**src/rtl/clock_divider_pkg.sv**
```systemverilog
// Shared types and defaults for the programmable integer clock divider.
package clock_divider_pkg;

  localparam int unsigned DEFAULT_RATIO_WIDTH = 8;

  typedef enum logic {
    PH_LOW  = 1'b0,
    PH_HIGH = 1'b1
  } phase_e;

endpackage

```
**src/rtl/clock_divider_clk_bypass_mux.sv**
```systemverilog
// 2:1 clock select between the reference clock and the divided level.
// Kept standalone so a glitch-free clock-mux cell can replace it later.
module clock_divider_clk_bypass_mux (
  input  logic i_ref_clk,
  input  logic i_div_clk,
  input  logic i_sel_div,
  output logic o_clk
);

  assign o_clk = i_sel_div ? i_div_clk : i_ref_clk;

endmodule

```
**src/rtl/clock_divider.sv**
```systemverilog
// Integer clock divider: high phase N>>1, low phase N-(N>>1) reference cycles;
// bypass passes i_ref_clk through when disabled or N < 2.
module clock_divider
  import clock_divider_pkg::*;
#(
  parameter int unsigned RATIO_WIDTH = DEFAULT_RATIO_WIDTH
) (
  input  logic                   i_ref_clk,
  input  logic                   i_rst,
  input  logic                   i_clk_en,
  input  logic [RATIO_WIDTH-1:0] i_div_ratio,
  output logic                   o_div_clk
);

  logic                   bypass_c;
  logic [RATIO_WIDTH-1:0] high_len_c;
  logic [RATIO_WIDTH-1:0] low_len_c;
  logic [RATIO_WIDTH-1:0] high_last_c;
  logic [RATIO_WIDTH-1:0] low_last_c;

  logic [RATIO_WIDTH-1:0] cnt_q;
  logic [RATIO_WIDTH-1:0] cnt_d;
  phase_e                 phase_q;
  phase_e                 phase_d;

  assign bypass_c    = !i_clk_en
                     || (i_div_ratio == RATIO_WIDTH'(0))
                     || (i_div_ratio == RATIO_WIDTH'(1));
  assign high_len_c  = i_div_ratio >> 1;
  assign low_len_c   = i_div_ratio - high_len_c;
  assign high_last_c = high_len_c - RATIO_WIDTH'(1);
  assign low_last_c  = low_len_c - RATIO_WIDTH'(1);

  always_ff @(posedge i_ref_clk or posedge i_rst) begin
    if (i_rst) begin
      cnt_q   <= '0;
      phase_q <= PH_LOW;
    end else begin
      cnt_q   <= cnt_d;
      phase_q <= phase_d;
    end
  end

  // >= compare ends an over-long phase at once after a ratio decrease.
  always_comb begin
    cnt_d   = cnt_q;
    phase_d = phase_q;
    if (bypass_c) begin
      cnt_d   = '0;
      phase_d = PH_LOW;
    end else begin
      unique case (phase_q)
        PH_HIGH: begin
          if (cnt_q >= high_last_c) begin
            cnt_d   = '0;
            phase_d = PH_LOW;
          end else begin
            cnt_d = cnt_q + RATIO_WIDTH'(1);
          end
        end
        PH_LOW: begin
          if (cnt_q >= low_last_c) begin
            cnt_d   = '0;
            phase_d = PH_HIGH;
          end else begin
            cnt_d = cnt_q + RATIO_WIDTH'(1);
          end
        end
        default: begin
          cnt_d   = '0;
          phase_d = PH_LOW;
        end
      endcase
    end
  end

  clock_divider_clk_bypass_mux u_clk_mux (
    .i_ref_clk (i_ref_clk),
    .i_div_clk (phase_q == PH_HIGH),
    .i_sel_div (!bypass_c),
    .o_clk     (o_div_clk)
  );

endmodule

```
**config.mk**
```make
export PLATFORM = asap7
export DESIGN_NAME = clock_divider
export DESIGN_NICKNAME = d
export VERILOG_FILES = /design/src/rtl/clock_divider_pkg.sv /design/src/rtl/clock_divider_clk_bypass_mux.sv /design/src/rtl/clock_divider.sv
export SDC_FILE = /design/constraint.sdc
export NUM_CORES = 1
export LEC_CHECK = 0
export ABC_AREA = 1
export CORE_ASPECT_RATIO = 0.8
export CORE_MARGIN = 1
export CORE_UTILIZATION = 60
export CORNER = BC
export CTS_BUF_LIST = BUFx4_ASAP7_75t_R
export DETAILED_ROUTE_END_ITERATION = 16
export DONT_BUFFER_PORTS = 1
export PLACE_DENSITY = 0.74
export SYNTH_ARGS = -nofsm -noshare
export SYNTH_HDL_FRONTEND = slang
export SYNTH_SLANG_ARGS = --single-unit
```
**constraint.sdc**
```tcl
# times in ps, capacitances in fF
create_clock -name i_ref_clk -period 390 [get_ports i_ref_clk]
set_clock_uncertainty 5 [all_clocks]
set_input_delay 39 -clock i_ref_clk [delete_from_list [all_inputs] [get_ports i_ref_clk]]
set_output_delay 39 -clock i_ref_clk [all_outputs]
set_load 3 [all_outputs]
```
Word-level counts from Yosys, hierarchy flattened. Cells that the tools add are included.

Add/sub/neg operators: 4. Magnitude comparators: 2. Equal/unequal tests: 1. Muxes and demuxes: 9. Bitwise logic cells: 1. Reduce and logical (&&, ||, !) cells: 4.

Operator list (number): 8-bit two-way mux (3); 8-bit >= comparator (2); 8-bit one-hot mux with 2 select lines (1); 8-bit by 1-bit adder with 8-bit output, second input constant (1); 8-bit by 1-bit == test with 1-bit output, second input constant (1); 8-bit logical NOT (1); 7-bit by 1-bit subtractor with 8-bit output, second input constant (1); 8-bit by 1-bit subtractor with 8-bit output, second input constant (1); 8-bit by 7-bit subtractor with 8-bit output (1); 1-bit two-way mux (4); 1-bit logical OR (2); 1-bit one-hot mux with 2 select lines (1); 1-bit logical NOT (1); 1-bit NOT (1).

Bits in registers: 9. Bits of input ports: 11.

Logic depth before layout (Yosys ltp).
Depth after elaboration: 6. Gate-level depth with buffers: 12. Gate-level depth less buffers: 11.

Modules after synthesis. Synthesis repeated with hierarchy kept, for this count alone.

Cells, all modules: 215. Area, all modules: 24.086 um^2.

Modules (own cells, without submodules): clock_divider (times used 1, cells an instance 211, area each 23.649 um^2, sequential area each 3.033 um^2); clock_divider_clk_bypass_mux (times used 1, cells an instance 4, area each 0.437 um^2, sequential area each 0.000 um^2).

==> impl_metrics.tcl <==
set metrics [dict create \
    outcome "complete, no violations" \
    synth_most_common_cell "NAND2x1" \
    synth.yosys.seq_area_share 0.136 \
    via_per_inst 6.28 \
    synthesis.area_sq_um 22.2 \
    synth_cells 205 \
    drt_first_iter_violations 13 \
    avgSynthCellArea_sq_um 0.108 \
    rsz0062_at_grt "no" \
    cts_tree "done" \
    path_max_fanout 2 \
    relSlewSlack 0.733 \
    ant_nets 0 \
    async_flop_share 1.00 \
    grt_pass1_vias 1567 \
    grt_overflow 0 \
    ir_worst_vdd_mv 1.76 \
    finalHoldViolCount 0 \
    area.growth.synth_to_final_pct 6.04 \
    n_fill_cell 213 \
    fp.dieArea_sq_um 65.5 \
    grtUsageTotal 0.0761 \
    p_total_mw 0.203 \
    grt_max_degree 11 \
    portBuffers 0 \
    synth_area_leaders "NAND2x1 14%, DFFASRHQNx1 14%, OAI21x1 14%" \
    postCtsHoldBufs 3 \
    rows 19 \
    max_cap_viol_count 0 \
    core_sq_um 34.6 \
    p_leak_nw 12.8 \
    post_cts_resized 0 \
    hold_path_class "primary input to asynchronous set/reset pin" \
    yosysTopAreaCellShare 0.138 \
    synth.distinct_cells 21 \
    wl_per_cell_um 1.48 \
    drv_slew 0 \
    worst-endpoint-arrival_ps 249 \
    clkLatencyLatePin_ps 52 \
    cp-end-kind "primary output" \
    io_pins 12 \
    place_hpwl_um 319 \
    worst_slew_pin_slew_ps 85.4 \
    routed_wl_um 366 \
    die_w_um 8.80 \
    synthFlopType "DFFASRHQNx1" \
    multiInputGateArea_sq_um 16.9 \
    yosys_warnings 1 \
    die_h_um 7.44 \
    gp_congestion 0.515 \
    post_route_cells_drive_above_1_share 0.171 \
    final_nets 223 \
    cts_setup_buffers 0 \
    cp.required_ps 346 \
    r2r-end "cnt_q[2]" \
    rrSetupSlack_ps 160 \
    setup_viol 0 \
    startpoint_type "clock port" \
    crit_type "clock port to primary output" \
    reg2reg_depth 11 \
    seqCellArea_sq_um 3.03 \
    p_per_area_nw_per_um2 8610 \
    tns_ps 0 \
    diodes 0 \
    yosys.area.top_type "NAND2x1" \
    ys_seq_elements 8 \
    grt_pass1_wl_um 650 \
    vias 1557 \
    start_util 0.642 \
    synthTopCellsByCount "35 x NAND2x1, 31 x NOR2x1, 29 x INVx1, 26 x OAI21x1, 25 x AOI21x1" \
    clk_pin_slew_ps 11 \
    reg2reg_from "cnt_q[0]" \
    dr.pass1.iters 3 \
    drc 0 \
]
[registers in the layout, summed over array words and instances, names as in the netlist]
register,cells
cnt_q,7
phase_q,1
[cell usage in the layout, fill, tap and decap left out, types with 3 or more instances in the layout]
master,netlist,routed
NAND3x1,5,5
DFFASRHQNx1,8,8
INVx1,29,29
BUFx4,0,6
NOR2x1,31,31
AND2x2,6,6
BUFx2,8,3
NAND2x2,3,3
TIEHIx1,1,8
XOR2x2,9,9
OA21x2,3,3
OAI21x1,26,26
XNOR2x2,3,3
NOR3x1,4,4
NAND2x1,35,35
AOI21x1,25,25
[metal layers]
metal  up-vias  routed length (um)  GRT usage  part of all wire
M1         641                   -          -                 -
M2         841                 143      0.161              0.39
M3          60                 186      0.155              0.51
M4          15                  27     0.0295             0.074
M5           0                   9     0.0241             0.025
M6           0                   0          0                 0
M7           -                   0          0                 0
[kinds of logic (layout without fill, tap and decap cells)]
family	Yosys count	count (layout)	share of synthesized area
and+or+nand+nor	88	88	0.389
other	1	8	0.00197
DFF	8	8	0.136
xor gates and xnor gates	12	12	0.0866
buffers and inverters	41	39	0.100
AOI/OAI and AO/OA	55	55	0.285
[per-stage QoR]
| stage | cells | worst slack [ps] | util | hold WS (ps) | area (sq um) |
|---|---|---|---|---|---|
| 6_report | 248 | 96.8 | 0.680 | 7.74 | 23.6 |
| 3_3_place_gp | 239 | 132 | 0.656 | 31.4 | 22.7 |
| 4_1_cts | 248 | 96.7 | 0.680 | 7.63 | 23.6 |
| 2_1_floorplan | 212 | 132 | - | 31.3 | 22.5 |
| 5_1_grt | 248 | 96.3 | 0.680 | 10.0 | 23.6 |
| 3_5_place_dp | 239 | 132 | 0.656 | 31.8 | 22.7 |
[report_power, final]
part / switching, mW / internal (mW) / total, mW
clock: 0.0165 / 0.0380 / 0.0545
combinational: 0.0598 / 0.0423 / 0.102
sequential: 0.0137 / 0.0326 / 0.0463
[worst max-delay path, cell delays in order]
cell and delay [ps]:
BUFx4 16, BUFx4 18, OA21x2 20
[cell type report]
cell class                 instances  area share
sequential                         8       0.129
tie                                8      0.0149
tap                               38      0.0470
inverter                          30      0.0563
timing repair buffer               3     0.00928
multi-input combinational        155       0.718
clock buffer                       6      0.0260
[worst max path at each step]
stage              start         to  slack, ps  cells after the start
5_1_grt        i_ref_clk  o_div_clk         96                      3
2_1_floorplan  i_ref_clk  o_div_clk        132                      1
6_report       i_ref_clk  o_div_clk         97                      3
4_1_cts        i_ref_clk  o_div_clk         97                      3
3_3_place_gp   i_ref_clk  o_div_clk        132                      1
3_5_place_dp   i_ref_clk  o_div_clk        132                      1
(Power assumes the default switching activity.)
